[src/rtl/priority_ctrl_sequencer_if.sv]
// Request, configuration-write and control-word bundle for priority_ctrl_sequencer.
// The sequencer connects through the slave modport; the driving side uses master.
interface priority_ctrl_sequencer_if #(
   parameter int unsigned NUM_REQ = 5,
   parameter int unsigned CTRL_W  = 8,
   parameter int unsigned SEQ_LEN = 4
);
   localparam int unsigned CH_W   = (NUM_REQ > 1) ? $clog2(NUM_REQ) : 1;
   localparam int unsigned STEP_W = (SEQ_LEN > 1) ? $clog2(SEQ_LEN) : 1;

   logic [NUM_REQ-1:0] req;
   logic               cfg_we;
   logic [CH_W-1:0]    cfg_ch;
   logic [STEP_W-1:0]  cfg_step;
   logic               cfg_len_sel;
   logic [CTRL_W-1:0]  cfg_data;
   logic [CTRL_W-1:0]  ctrl;
   logic               busy;
   logic [CH_W-1:0]    act_ch;
   logic               done;

   modport slave (
      input  req, cfg_we, cfg_ch, cfg_step, cfg_len_sel, cfg_data,
      output ctrl, busy, act_ch, done
   );

   modport master (
      output req, cfg_we, cfg_ch, cfg_step, cfg_len_sel, cfg_data,
      input  ctrl, busy, act_ch, done
   );
endinterface

[src/rtl/priority_ctrl_sequencer.sv]
// Priority-arbitrated control-word sequencer: the winning request channel plays
// its run-time programmable micro-sequence onto a registered control word.
module priority_ctrl_sequencer #(
   parameter int unsigned           NUM_REQ   = 5,
   parameter int unsigned           CTRL_W    = 8,
   parameter int unsigned           SEQ_LEN   = 4,
   parameter int unsigned           PREEMPT   = 0,
   parameter logic [CTRL_W-1:0]     IDLE_WORD = '0
) (
   input  logic                       clk,
   input  logic                       rst_n,
   priority_ctrl_sequencer_if.slave   bus
);

   localparam int unsigned CH_W   = (NUM_REQ > 1) ? $clog2(NUM_REQ) : 1;
   localparam int unsigned STEP_W = (SEQ_LEN > 1) ? $clog2(SEQ_LEN) : 1;
   localparam int unsigned LEN_W  = $clog2(SEQ_LEN + 1);

   typedef enum logic {ST_IDLE, ST_RUN} state_t;

   state_t              r_state, w_state_nx;
   logic [STEP_W-1:0]   r_step, w_step_nx;
   logic [CH_W-1:0]     r_act_ch, w_act_nx;
   logic [CTRL_W-1:0]   r_ctrl, w_ctrl_nx;
   logic                r_busy, w_busy_nx;
   logic                r_done, w_done_nx;

   logic [CTRL_W-1:0]   r_word [NUM_REQ][SEQ_LEN];
   logic [LEN_W-1:0]    r_len  [NUM_REQ];
   logic [LEN_W-1:0]    w_len_nxt [NUM_REQ];

   logic                w_any;
   logic [CH_W-1:0]     w_win;
   logic                w_cfg_ch_ok, w_cfg_st_ok, w_word_we, w_len_we;
   logic [LEN_W-1:0]    w_len_wdata;
   logic                w_last, w_preempt, w_start;

   // Lowest set request index wins
   always_comb begin
      w_any = |bus.req;
      w_win = '0;
      for (int i = NUM_REQ - 1; i >= 0; i--) begin
         if (bus.req[i]) w_win = CH_W'(i);
      end
   end

   // Write decode; lengths are clamped into 1..SEQ_LEN before storage
   always_comb begin
      w_cfg_ch_ok = 32'(bus.cfg_ch) < NUM_REQ;
      w_cfg_st_ok = 32'(bus.cfg_step) < SEQ_LEN;
      w_word_we   = bus.cfg_we && !bus.cfg_len_sel && w_cfg_ch_ok && w_cfg_st_ok;
      w_len_we    = bus.cfg_we &&  bus.cfg_len_sel && w_cfg_ch_ok;
      if (bus.cfg_data == '0)
         w_len_wdata = LEN_W'(32'd1);
      else if (32'(bus.cfg_data) > SEQ_LEN)
         w_len_wdata = LEN_W'(SEQ_LEN);
      else
         w_len_wdata = LEN_W'(bus.cfg_data);
      for (int i = 0; i < NUM_REQ; i++) begin
         w_len_nxt[i] = (w_len_we && bus.cfg_ch == CH_W'(i)) ? w_len_wdata : r_len[i];
      end
   end

   always_ff @(posedge clk or negedge rst_n) begin
      if (!rst_n) begin
         for (int c = 0; c < NUM_REQ; c++) begin
            r_len[c] <= LEN_W'(32'd1);
            for (int s = 0; s < SEQ_LEN; s++) r_word[c][s] <= IDLE_WORD;
         end
      end else begin
         if (w_word_we) r_word[bus.cfg_ch][bus.cfg_step] <= bus.cfg_data;
         for (int c = 0; c < NUM_REQ; c++) r_len[c] <= w_len_nxt[c];
      end
   end

   // Next-state and output logic; done is predicted against the post-edge length
   always_comb begin
      w_state_nx = r_state;
      w_step_nx  = r_step;
      w_act_nx   = r_act_ch;
      w_ctrl_nx  = r_ctrl;
      w_busy_nx  = r_busy;
      w_done_nx  = 1'b0;
      w_start    = 1'b0;
      w_last     = 32'(r_len[r_act_ch]) <= 32'(r_step) + 32'd1;
      w_preempt  = (PREEMPT != 0) && w_any && (w_win < r_act_ch);

      case (r_state)
         ST_IDLE: w_start = w_any;
         ST_RUN: begin
            if (w_last || w_preempt) begin
               w_start = w_any;
               if (!w_any) begin
                  w_state_nx = ST_IDLE;
                  w_busy_nx  = 1'b0;
               end
            end else begin
               w_step_nx = r_step + STEP_W'(1);
               w_ctrl_nx = r_word[r_act_ch][w_step_nx];
               w_done_nx = 32'(w_len_nxt[r_act_ch]) <= 32'(r_step) + 32'd2;
            end
         end
         default: w_state_nx = ST_IDLE;
      endcase

      if (w_start) begin
         w_state_nx = ST_RUN;
         w_act_nx   = w_win;
         w_step_nx  = '0;
         w_ctrl_nx  = r_word[w_win][0];
         w_busy_nx  = 1'b1;
         w_done_nx  = 32'(w_len_nxt[w_win]) <= 32'd1;
      end
   end

   always_ff @(posedge clk or negedge rst_n) begin
      if (!rst_n) begin
         r_state  <= ST_IDLE;
         r_step   <= '0;
         r_act_ch <= '0;
         r_ctrl   <= IDLE_WORD;
         r_busy   <= 1'b0;
         r_done   <= 1'b0;
      end else begin
         r_state  <= w_state_nx;
         r_step   <= w_step_nx;
         r_act_ch <= w_act_nx;
         r_ctrl   <= w_ctrl_nx;
         r_busy   <= w_busy_nx;
         r_done   <= w_done_nx;
      end
   end

   assign bus.ctrl   = r_ctrl;
   assign bus.busy   = r_busy;
   assign bus.act_ch = r_act_ch;
   assign bus.done   = r_done;

endmodule

[src/flat_wrapper.sv]
// flat-port wrapper written by rule: the top's interface ports become plain ports
module priority_ctrl_sequencer_flat 
#(
   parameter int unsigned           NUM_REQ   = 5,
   parameter int unsigned           CTRL_W    = 8,
   parameter int unsigned           SEQ_LEN   = 4,
   parameter int unsigned           PREEMPT   = 0,
   parameter logic [CTRL_W-1:0]     IDLE_WORD = '0
)
  (clk, rst_n, bus_req, bus_cfg_we, bus_cfg_ch, bus_cfg_step, bus_cfg_len_sel, bus_cfg_data, bus_ctrl, bus_busy, bus_act_ch, bus_done);
  priority_ctrl_sequencer_if #(.NUM_REQ(NUM_REQ), .CTRL_W(CTRL_W), .SEQ_LEN(SEQ_LEN)) bus_i ();
  input  logic clk;
  input  logic rst_n;
  input wire logic [$bits(bus_i.req)-1:0] bus_req;
  input wire logic [$bits(bus_i.cfg_we)-1:0] bus_cfg_we;
  input wire logic [$bits(bus_i.cfg_ch)-1:0] bus_cfg_ch;
  input wire logic [$bits(bus_i.cfg_step)-1:0] bus_cfg_step;
  input wire logic [$bits(bus_i.cfg_len_sel)-1:0] bus_cfg_len_sel;
  input wire logic [$bits(bus_i.cfg_data)-1:0] bus_cfg_data;
  output wire logic [$bits(bus_i.ctrl)-1:0] bus_ctrl;
  output wire logic [$bits(bus_i.busy)-1:0] bus_busy;
  output wire logic [$bits(bus_i.act_ch)-1:0] bus_act_ch;
  output wire logic [$bits(bus_i.done)-1:0] bus_done;
  assign bus_i.req = bus_req;
  assign bus_i.cfg_we = bus_cfg_we;
  assign bus_i.cfg_ch = bus_cfg_ch;
  assign bus_i.cfg_step = bus_cfg_step;
  assign bus_i.cfg_len_sel = bus_cfg_len_sel;
  assign bus_i.cfg_data = bus_cfg_data;
  assign bus_ctrl = bus_i.ctrl;
  assign bus_busy = bus_i.busy;
  assign bus_act_ch = bus_i.act_ch;
  assign bus_done = bus_i.done;
  priority_ctrl_sequencer #(.NUM_REQ(NUM_REQ), .CTRL_W(CTRL_W), .SEQ_LEN(SEQ_LEN), .PREEMPT(PREEMPT), .IDLE_WORD(IDLE_WORD)) u_core (.clk(clk), .rst_n(rst_n), .bus(bus_i));
endmodule
[config.mk]
export PLATFORM = ihp-sg13g2
export DESIGN_NAME = priority_ctrl_sequencer_flat
export DESIGN_NICKNAME = d
export VERILOG_FILES = /design/src/rtl/priority_ctrl_sequencer_if.sv /design/src/rtl/priority_ctrl_sequencer.sv /design/src/flat_wrapper.sv
export SDC_FILE = /design/constraint.sdc
export NUM_CORES = 1
export LEC_CHECK = 0
export BUFFER_PORTS_ARGS = -buffer_cell sg13g2_buf_2
export CELL_PAD_IN_SITES_DETAIL_PLACEMENT = 1
export CELL_PAD_IN_SITES_GLOBAL_PLACEMENT = 1
export CORE_ASPECT_RATIO = 1.5
export CORE_UTILIZATION = 55
export CTS_CLUSTER_SIZE = 4
export DETAILED_ROUTE_END_ITERATION = 8
export HOLD_SLACK_MARGIN = 0.12
export PLACE_DENSITY_LB_ADDON = 0.1
export SYNTH_ARGS = -nofsm -noshare
export SYNTH_HDL_FRONTEND = slang
export SYNTH_SLANG_ARGS = --single-unit
[constraint.sdc]
create_clock -name clk -period 2.6 [get_ports clk]
set_input_delay 0.52 -clock clk [delete_from_list [all_inputs] [get_ports clk]]
set_output_delay 0.52 -clock clk [all_outputs]
set_load 0.1 [all_outputs]
==> results.toml, run 1 <==
[status]
outcome = "finished, violations left"
violations = "max-fanout violations"

[sta]
tightest_slew_ps = 489
finalCriticalPeriod_ps = 2060
fmax_mhz = 485
tns_ps = 0
finalHoldViolCount = 0
drv_fanout = 1
slew-limit-headroom_pct = 80.5
skew_ps = 4.49
finalCritPeriodShare_pct = 79.3
setup_viol = 0
rsz0062_at_grt = "no"
slew_violations = 0
layout_setup_ws_ps = 538

[placement]
port_buffers = 34
place_congestion = 0.494
pre_cts_slack_ps = 436
hpwlAfterDp_um = 28900

[detailed_routing]
drt_iter0_drc = 555
ant_nets = 0
detail_route.first_pass.iterations = 5
finalWirelength_um = 38000
wl_per_cell_um = 42.6
viasPerCell = 7.78
dr_total_vias = 6956
drcViolationCount = 0

[synthesis]
synth_cells = 774
syn_avg_cell_area_um2 = 23.1
yosysWarnings = 1
synthesis.area_um2 = 17900
ys_seq_elements = 191
synth_largest_area_cell = "dfrbpq_1"
yosysSeqAreaShare_pct = 52.4
yosysMostFrequentCell = "dfrbpq_1"
synth_area_leaders = "dfrbpq_1 52%, mux2_1 19%, mux4_1 10%"
synth_top_cell_area_share_pct = 52.4
synthFlopType = "dfrbpq_1"
synth_nets = 796
ys_types = 34
synthTopCellsByCount = "191 x dfrbpq_1, 185 x mux2_1, 49 x mux4_1, 47 x buf_1, 38 x a21oi_1"

[clocking]
cts_tree = "built"
insertion_delay_ps = 370
post_cts_resized = 0
root_buffer = "buf_8"
clk_pin_slew_ps = 30
hold_buffers = 0
numClockSinks = 191
clock_path_buffers = 3
h-tree-depth = 5
numCtsBuffers = 49
post-cts-setup-buffers = 0

[critical_path]
cp_slowest_cell = "nand4_1"
crit_chain = "buf_1 -> buf_1 -> or3_1 -> a21o_1 -> o21ai_1 -> o21ai_1 -> nand2b_1 -> nand4_1 -> buf_1 -> buf_1 -> o21ai_1"
cp_top_family = "buffers and inverters"
crit_top_cell = "buf_1"
end_kind = "flop"
crit_type = "reg2reg"
required_ps = 2830
worstPathMaxFanout = 8
worst_setup_path_start_kind = "flop"
max_stage_delay_ps = 240
crit_buf_inv = 4
critPathArrivalTime_ps = 2290

[finish]
final_nets = 917
area_growth_pct = 10.4
nFillCells = 1774
drive_gt1_share_pct = 11.2
diodes = 0
fin_util_pct = 61.4

[grt]
grt_use_total_pct = 11.1
grt-ovfl-total = 0
grt_max_degree = 17
antenna_found_initial = 0
grt_pass1_vias = 7275
grt_pass1_wl_um = 57800

[power_and_ir_drop]
leakagePower_nw = 836
powerDensity_nw_per_um2 = 507
ir_worst_vdd_mv = 11.8
p_total_mw = 10.0

[die]
chipWidth_um = 182
die_y_um = 256
initial_utilization_pct = 55.6
rows = 58
ioPinCount = 35
coreArea_um2 = 32100
die_area_um2 = 46600
tap_cells = 0

[flow_run]
drv_cap = 0

[min_path]
hold_class = "reg2reg"
layer usage:
metal	track usage [%]	up-vias	wire, µm
Metal1	-	3268	-
Metal2	30.7	3425	20900
Metal3	15.0	261	14900
Metal4	0.821	2	2210
Metal5	0	-	8
worst register-to-register path: stages, from the launching register on:
cell and delay, ps:
dfrbpq_1 230, buf_1 160, buf_1 200, or3_1 130
a21o_1 120, o21ai_1 80, o21ai_1 160, nand2b_1 110
nand4_1 240, buf_1 200, buf_1 160, o21ai_1 140
stage by stage:
stage	hold slack (ps)	instance area (µm²)	cells
finish	308	19700	894
global route	325	19700	894
CTS	312	19700	894
detailed placement	304	18200	844
global placement	301	18200	844
floorplan	270	17900	774
worst paths after layout:
| path | slack [ps] | start | to | cells after the start |
|---|---|---|---|---|
| worst max-delay path | 540 | u_core.bus.act_ch[0] | u_core.bus.ctrl[2] | 11 |
| worst min-delay path | 310 | u_core.bus.busy | u_core.bus.busy | 1 |
| worst max register to register | 540 | u_core.bus.act_ch[0] | u_core.bus.ctrl[2] | 11 |
| worst min register to register | 310 | u_core.bus.busy | u_core.bus.busy | 1 |
| max in group asynchronous | 1420 | rst_n | u_core.r_word[76] | 5 |
| min in group asynchronous | 400 | rst_n | u_core.r_word[39] | 1 |
state kept, by name, summed over array words and instances (netlist names):
register and flops:
u_core.r_word 160, u_core.bus.done 1, u_core.bus.act_ch 3, u_core.bus.ctrl 8
u_core.r_state 1, u_core.bus.busy 1, u_core.r_len 15, u_core.r_step 2
kinds of logic after synthesis:
kind of cell | Yosys count | share of synthesized area, %
AO/OA/AOI/OAI | 94 | 5.07
buffers and inverters | 91 | 4.91
flip-flops | 191 | 52.4
multiplexers | 236 | 29.5
AND/OR/NAND/NOR | 162 | 8.14
placed cells by master (no fill, tap or decap), drive strengths merged, types with 4 or more instances in the layout:
| cell type | netlist | routed |
|---|---|---|
| nor2b | 14 | 14 |
| nand3 | 14 | 14 |
| and2 | 13 | 13 |
| nand4 | 6 | 6 |
| a21oi | 38 | 38 |
| inv | 14 | 15 |
| nor4 | 8 | 8 |
| nor2 | 29 | 29 |
| a22oi | 13 | 13 |
| nand2b | 20 | 20 |
| o21ai | 37 | 37 |
| mux2 | 187 | 187 |
| nand2 | 32 | 32 |
| a221oi | 4 | 4 |
| dfrbpq | 191 | 191 |
| buf | 77 | 196 |
| nor3 | 20 | 20 |
| mux4 | 49 | 49 |
report_power, final:
part / switching, mW / internal [mW]
registers: 0.202 / 4.57
clock network: 0.919 / 1.83
logic: 1.28 / 1.20
total: 2.40 / 7.60
area by class of cell:
cell class	instances	area, µm²	area share, %
flip-flops and latches	191	9360	47.4
clock inverters	1	5.44	0.0276
inverters	14	78.0	0.396
multi-input cells	492	7620	38.7
repair buffers	147	1150	5.85
clock buffers	49	1500	7.63
Power figures use the tool's default switching activity.
==> run 2: changes to the inputs <==
- ABC_AREA: not set -> 1
- CORE_UTILIZATION: 55 -> 49
- clock period: 2.6 -> 2.1 ns (I/O delays scaled with it)
==> run 2 against run 1 <==
Against the previous run:
- the flow still finishes with violations (max-fanout violations)
- total power increased by 26%
- synthesized area is 0.75% higher
- sequential cell count is the same
- setup slack got worse by 330 ps
- die area increased by 11%
- first-iteration DRC count grew 23%
- combinational power is 32% higher
- clock skew rose by 0.62 ps
- worst hold slack got worse by 61 ps
- clock power grew 24%
- sequential share of layout area is 1.4 points lower
- highest routed layer unchanged
==> results.toml, run 2 <==
[synthesis]
yosysWarnings = 1
synth_area_leaders = "dfrbpq_1 52%, o21ai_1 12%, nand2_1 7.9%"
ys_types = 30
synth_xor_area_share_pct = 0
yosysSeqAreaShare_pct = 52.0
syn_avg_cell_area_um2 = 14.9
synth_largest_area_cell = "dfrbpq_1"
synth_nets = 1228
synth-simple-area-share_pct = 19.8
synth_comb_area_leader = "simple AND/OR/NAND/NOR gates"
synthesis.area_um2 = 18000
yosysMostFrequentCell = "o21ai_1"
synth_top_cell_area_share_pct = 52.0
synth_cells = 1206
synthFlopType = "dfrbpq_1"
ys_seq_elements = 191
synthTopCellsByCount = "241 x o21ai_1, 196 x nand2_1, 191 x dfrbpq_1, 114 x a21oi_1, 94 x nor2_1"
synth-compound-area-share_pct = 19.7
synth.area.mux_share_pct = 0.303

[clocking]
clock_path_buffers = 3
post-cts-setup-buffers = 0
insertion_delay_ps = 380
clk_pin_slew_ps = 30
h-tree-depth = 5
cts_tree = "built"
numClockSinks = 191
post_cts_resized = 0
root_buffer = "buf_8"
numCtsBuffers = 49
hold_buffers = 0

[critical_path]
required_ps = 2360
worst_setup_path_start_kind = "flop"
worstPathMaxFanout = 8
critPathArrivalTime_ps = 2150
crit_type = "reg2reg"
end_kind = "flop"
r2r_slack_ps = 210

[power_and_ir_drop]
pwr-share-clk_pct = 27.1
ir_worst_vdd_mv = 10.8
power.internal_mw = 8.88
switching_share_pct = 29.3
seqPwrFrac_pct = 46.8
leakagePower_nw = 962
power_frac_comb_pct = 26.1
switchingPower_mw = 3.69
powerDensity_nw_per_um2 = 619

[sta]
drv_fanout = 1
tns_ps = 0
slew_violations = 0
finalCritPeriodShare_pct = 90.2
fmax_mhz = 528
skew_ps = 5.11
rsz0062_at_grt = "no"
finalHoldViolCount = 0
finalCriticalPeriod_ps = 1890
tightest_slew_ps = 371
setup_viol = 0
slew-limit-headroom_pct = 85.2

[grt]
grt-ovfl-total = 0
grt_use_total_pct = 11.8
grt_pass1_wl_um = 67700
grt_pass1_vias = 9138
antenna_found_initial = 0
grt_max_degree = 17

[die]
die_area_um2 = 51600
die_y_um = 270
rows = 61
chipWidth_um = 191
initial_utilization_pct = 50.0
tap_cells = 0
ioPinCount = 35
coreArea_um2 = 36000

[finish]
diodes = 0
stdcell_count = 1374
max_flop_register = "u_core.r_word"
fin_util_pct = 56.4
layout_commonest_cell = "o21ai_1"
layout_common_cells = "241 x o21ai_1, 196 x nand2_1, 191 x dfrbpq_1"
area_growth_pct = 12.8
largest_register_ffs = 160
drive_gt1_share_pct = 10.8
final_nets = 1397

[detailed_routing]
finalWirelength_um = 45100
drcViolationCount = 0
drt_iter0_drc = 681
wl_metal4_um = 2200
wl_per_cell_um = 32.8
wl_metal2_um = 25300
wl_metal3_um = 17500
viasPerCell = 6.69
top_layer_used = "Metal5"
detail_route.first_pass.iterations = 4
dr_total_vias = 9186
ant_nets = 0

[placement]
port_buffers = 34
hpwlAfterDp_um = 35500
place_congestion = 0.452
placed_cells = 1324

[status]
violations = "max-fanout violations"
outcome = "finished, violations left"

[min_path]
hold_class = "in2reg"

[flow_run]
drv_cap = 0
-- run 2: cell types whose count changed after synthesis, sizes merged, moves of 44 or more --
cell,change
nand3,+44
mux4,-49
inv,+83
nand2,+175
o21ai,+204
mux2,-184
a21oi,+77
nor2,+80
-- run 2: cell type report --
| class | instances | area, µm² |
|---|---|---|
| flip-flops and latches | 191 | 9360 |
| multi-input cells | 828 | 7170 |
| repair buffers | 208 | 1660 |
| inverters | 97 | 606 |
| clock inverters | 1 | 5.44 |
| fillers | 2448 | 15700 |
| clock buffers | 49 | 1500 |
-- run 2: per-stage QoR --
step / hold slack [ps] / setup WS, ps / area, µm² / total power [mW]
floorplan: 266 / 397 / 18000 / 8.11
global placement: 278 / 154 / 18800 / 9.09
CTS: 219 / 195 / 20300 / 12.6
global route: 222 / 27.8 / 20300 / 13.1
detailed placement: 279 / 96.5 / 18800 / 9.16
finish: 247 / 206 / 20300 / 12.6
-- run 2: worst paths after layout --
path | start | endpoint | depth (start not counted)
worst min-delay path | bus_cfg_data[6] | u_core.r_word[158] | 3
worst min register to register | u_core.r_word[69] | u_core.r_word[69] | 2
worst max-delay path | u_core.bus.act_ch[0] | u_core.bus.ctrl[5] | 13
min in group asynchronous | rst_n | u_core.r_word[91] | 1
max in group asynchronous | rst_n | u_core.r_word[102] | 4
worst max register to register | u_core.bus.act_ch[0] | u_core.bus.ctrl[5] | 13
-- run 2: kinds of logic (layout without fill, tap and decap cells) --
logic type,Yosys count,in the layout
flip-flops,191,191
multiplexers,3,3
buffers and inverters,187,355
AO/OA/AOI/OAI,384,384
AND/OR/NAND/NOR,441,441
-- run 2: power groups by stage --
stage	logic, mW	registers, mW	clock network (mW)
after global routing	3.59	5.93	3.58
after detailed placement	3.24	5.92	0
final	3.28	5.88	3.41
after CTS	3.26	5.88	3.42
after global placement	3.18	5.91	0
after floorplan	1.91	6.20	0
-- run 2: layer usage --
metal	vias to the layer above	track usage, %
Metal1	4517	-
Metal2	4403	32.2
Metal5	-	0
Metal3	259	16.1
Metal4	7	0.357
-- run 2: critical path, stage by stage (launching register included) --
cell and delay, ps:
dfrbpq_1 290, inv_16 50, buf_1 180, buf_1 160, buf_1 130, nand2_1 80
nand3_1 60, nand3_1 200, a21oi_1 180, o21ai_1 80, a21oi_1 170, nand2_1 80
nand2_1 40, o21ai_1 40
==> run 3: changes to the inputs <==
- CORE_UTILIZATION: 49 -> 30
==> run 3 against run 2 <==
Against the previous run:
- the run still ends with max-fanout violations unresolved
- worst hold slack better by 36 ps
- total power rose by 11%
- non-clock buffer count rose by 9
- sequential power is essentially flat
- via count decreased by 1.3%
- global-route usage is 3.2 points lower
- cell count grew 0.66%
- combinational power is 3% higher
- first-iteration DRC count fell by 34%
- critical endpoint is now u_core.bus.ctrl[6]
- largest power group unchanged
- highest routed layer is now Metal4
==> results.toml, run 3 (same netlist as run 2, synthesis figures left out) <==
[finish]
layout_commonest_cell = "o21ai_1"
max_flop_register = "u_core.r_word"
layout_common_cells = "241 x o21ai_1, 196 x nand2_1, 191 x dfrbpq_1"
diodes = 0
final_nets = 1406
final_area_um2 = 21100
largest_register_ffs = 160
drive_gt1_share_pct = 10.8
area_growth_pct = 17.3

[placement]
place_congestion = 0.447
placed_cell_area_um2 = 18900
hpwlAfterDp_um = 40000
port_buffers = 34

[die]
rows = 78
coreArea_um2 = 58900
tap_cells = 0
initial_utilization_pct = 30.6
chipWidth_um = 235
ioPinCount = 35
die_y_um = 335
die_area_um2 = 78700

[sta]
drv_fanout = 1
holdWs_ps = 283
finalCriticalPeriod_ps = 1850
tns_ps = 0
setup_viol = 0
fmax_mhz = 541
finalCritPeriodShare_pct = 87.9
rsz0062_at_grt = "no"
skew_ps = 4.92
finalHoldViolCount = 0
tightest_slew_ps = 422
slew_violations = 0
slew-limit-headroom_pct = 83.2

[grt]
antenna_found_initial = 0
grt-ovfl-total = 0
grt_use_total_pct = 8.55
grt_pass1_wl_um = 73600
grt_max_degree = 17
grt_pass1_vias = 9373

[power_and_ir_drop]
switching_share_pct = 28.4
power_frac_comb_pct = 24.2
power.internal_mw = 10.0
pwr-share-clk_pct = 33.7
p_total_mw = 14.0
powerDensity_nw_per_um2 = 664
switchingPower_mw = 3.98
seqPwrFrac_pct = 42.1
leakagePower_nw = 2360
ir_worst_vdd_mv = 8.25

[detailed_routing]
detail_route.first_pass.iterations = 5
drcViolationCount = 0
wl_metal4_um = 1070
ant_nets = 0
dr_total_vias = 9071
wl_metal2_um = 29500
wl_per_cell_um = 36.3
finalWirelength_um = 50200
viasPerCell = 6.56
wl_metal3_um = 19700
drt_iter0_drc = 451

[status]
violations = "max-fanout violations"
outcome = "finished, violations left"

[critical_path]
crit_type = "reg2reg"
required_ps = 2280
worst_setup_path_start_kind = "flop"
worstPathMaxFanout = 8
critPathArrivalTime_ps = 2020
end_kind = "flop"

[clocking]
cts_tree = "built"
insertion_delay_ps = 300
clock_path_buffers = 3
hold_buffers = 0
root_buffer = "buf_16"
numClockSinks = 191
numCtsBuffers = 49
post_cts_resized = 0
post-cts-setup-buffers = 0
h-tree-depth = 5
clk_pin_slew_ps = 20

[flow_run]
drv_cap = 0

[min_path]
hold_class = "reg2reg"
[run 3: cell count changes in the layout (fill, tap and decap cells not counted)]
cell and change:
buf_2 +3, buf_8 -30, buf_16 +33, buf_4 -4, buf_1 +7
[run 3: layer usage]
layer | vias up | share of wire [%] | track usage [%]
Metal1 | 4537 | - | -
Metal2 | 4414 | 59 | 23.2
Metal3 | 120 | 39 | 12.0
Metal4 | 0 | 2.1 | 0.0490
Metal5 | - | 0 | 0
[run 3: path summary, 6_finish.rpt]
kind,start,endpoint,slack [ps],depth (start not counted)
max,u_core.r_step[1],u_core.bus.ctrl[6],250,12
min,u_core.r_word[50],u_core.r_word[50],280,2
max reg2reg,u_core.r_step[1],u_core.bus.ctrl[6],250,12
min reg2reg,u_core.r_word[50],u_core.r_word[50],280,2
max in group asynchronous,rst_n,u_core.r_word[140],1070,4
min in group asynchronous,rst_n,u_core.r_word[58],360,1
[run 3: area by class of cell]
class	count	area, µm²
Clock buffer	49	2220
Clock inverter	1	5.44
Fill cell	4206	37800
Inverter	97	606
Multi-Input combinational cell	828	7170
Sequential cell	191	9360
Timing Repair Buffer	217	1750
[run 3: metrics by stage]
step / utilization [%] / worst slack [ps] / std cells
2_1_floorplan: - / 397 / 1206
6_report: 35.9 / 253 / 1383
4_1_cts: 35.9 / 217 / 1383
5_1_grt: 35.9 / 31.5 / 1383
3_5_place_dp: 32.1 / 151 / 1333
3_3_place_gp: 32.1 / 183 / 1333
[run 3: critical path, stage by stage, from the launching register on]
cell,delay (ps)
dfrbpq_1,310
inv_8,70
nor2_2,260
nor2_1,110
inv_1,130
nor2_1,70
nor2_1,70
nand2b_1,90
nand2_2,100
buf_1,180
inv_2,120
o21ai_1,140
nand2_1,60
[run 3: power by group through the flow]
| stage | Sequential, mW | Clock (mW) | Combinational (mW) |
|---|---|---|---|
| 3_3_place_gp | 5.94 | 0 | 3.39 |
| 5_1_grt | 5.95 | 4.91 | 3.76 |
| 2_1_floorplan | 6.20 | 0 | 1.91 |
| 3_5_place_dp | 5.94 | 0 | 3.41 |
| 6_report | 5.90 | 4.72 | 3.39 |
| 4_1_cts | 5.91 | 4.76 | 3.42 |
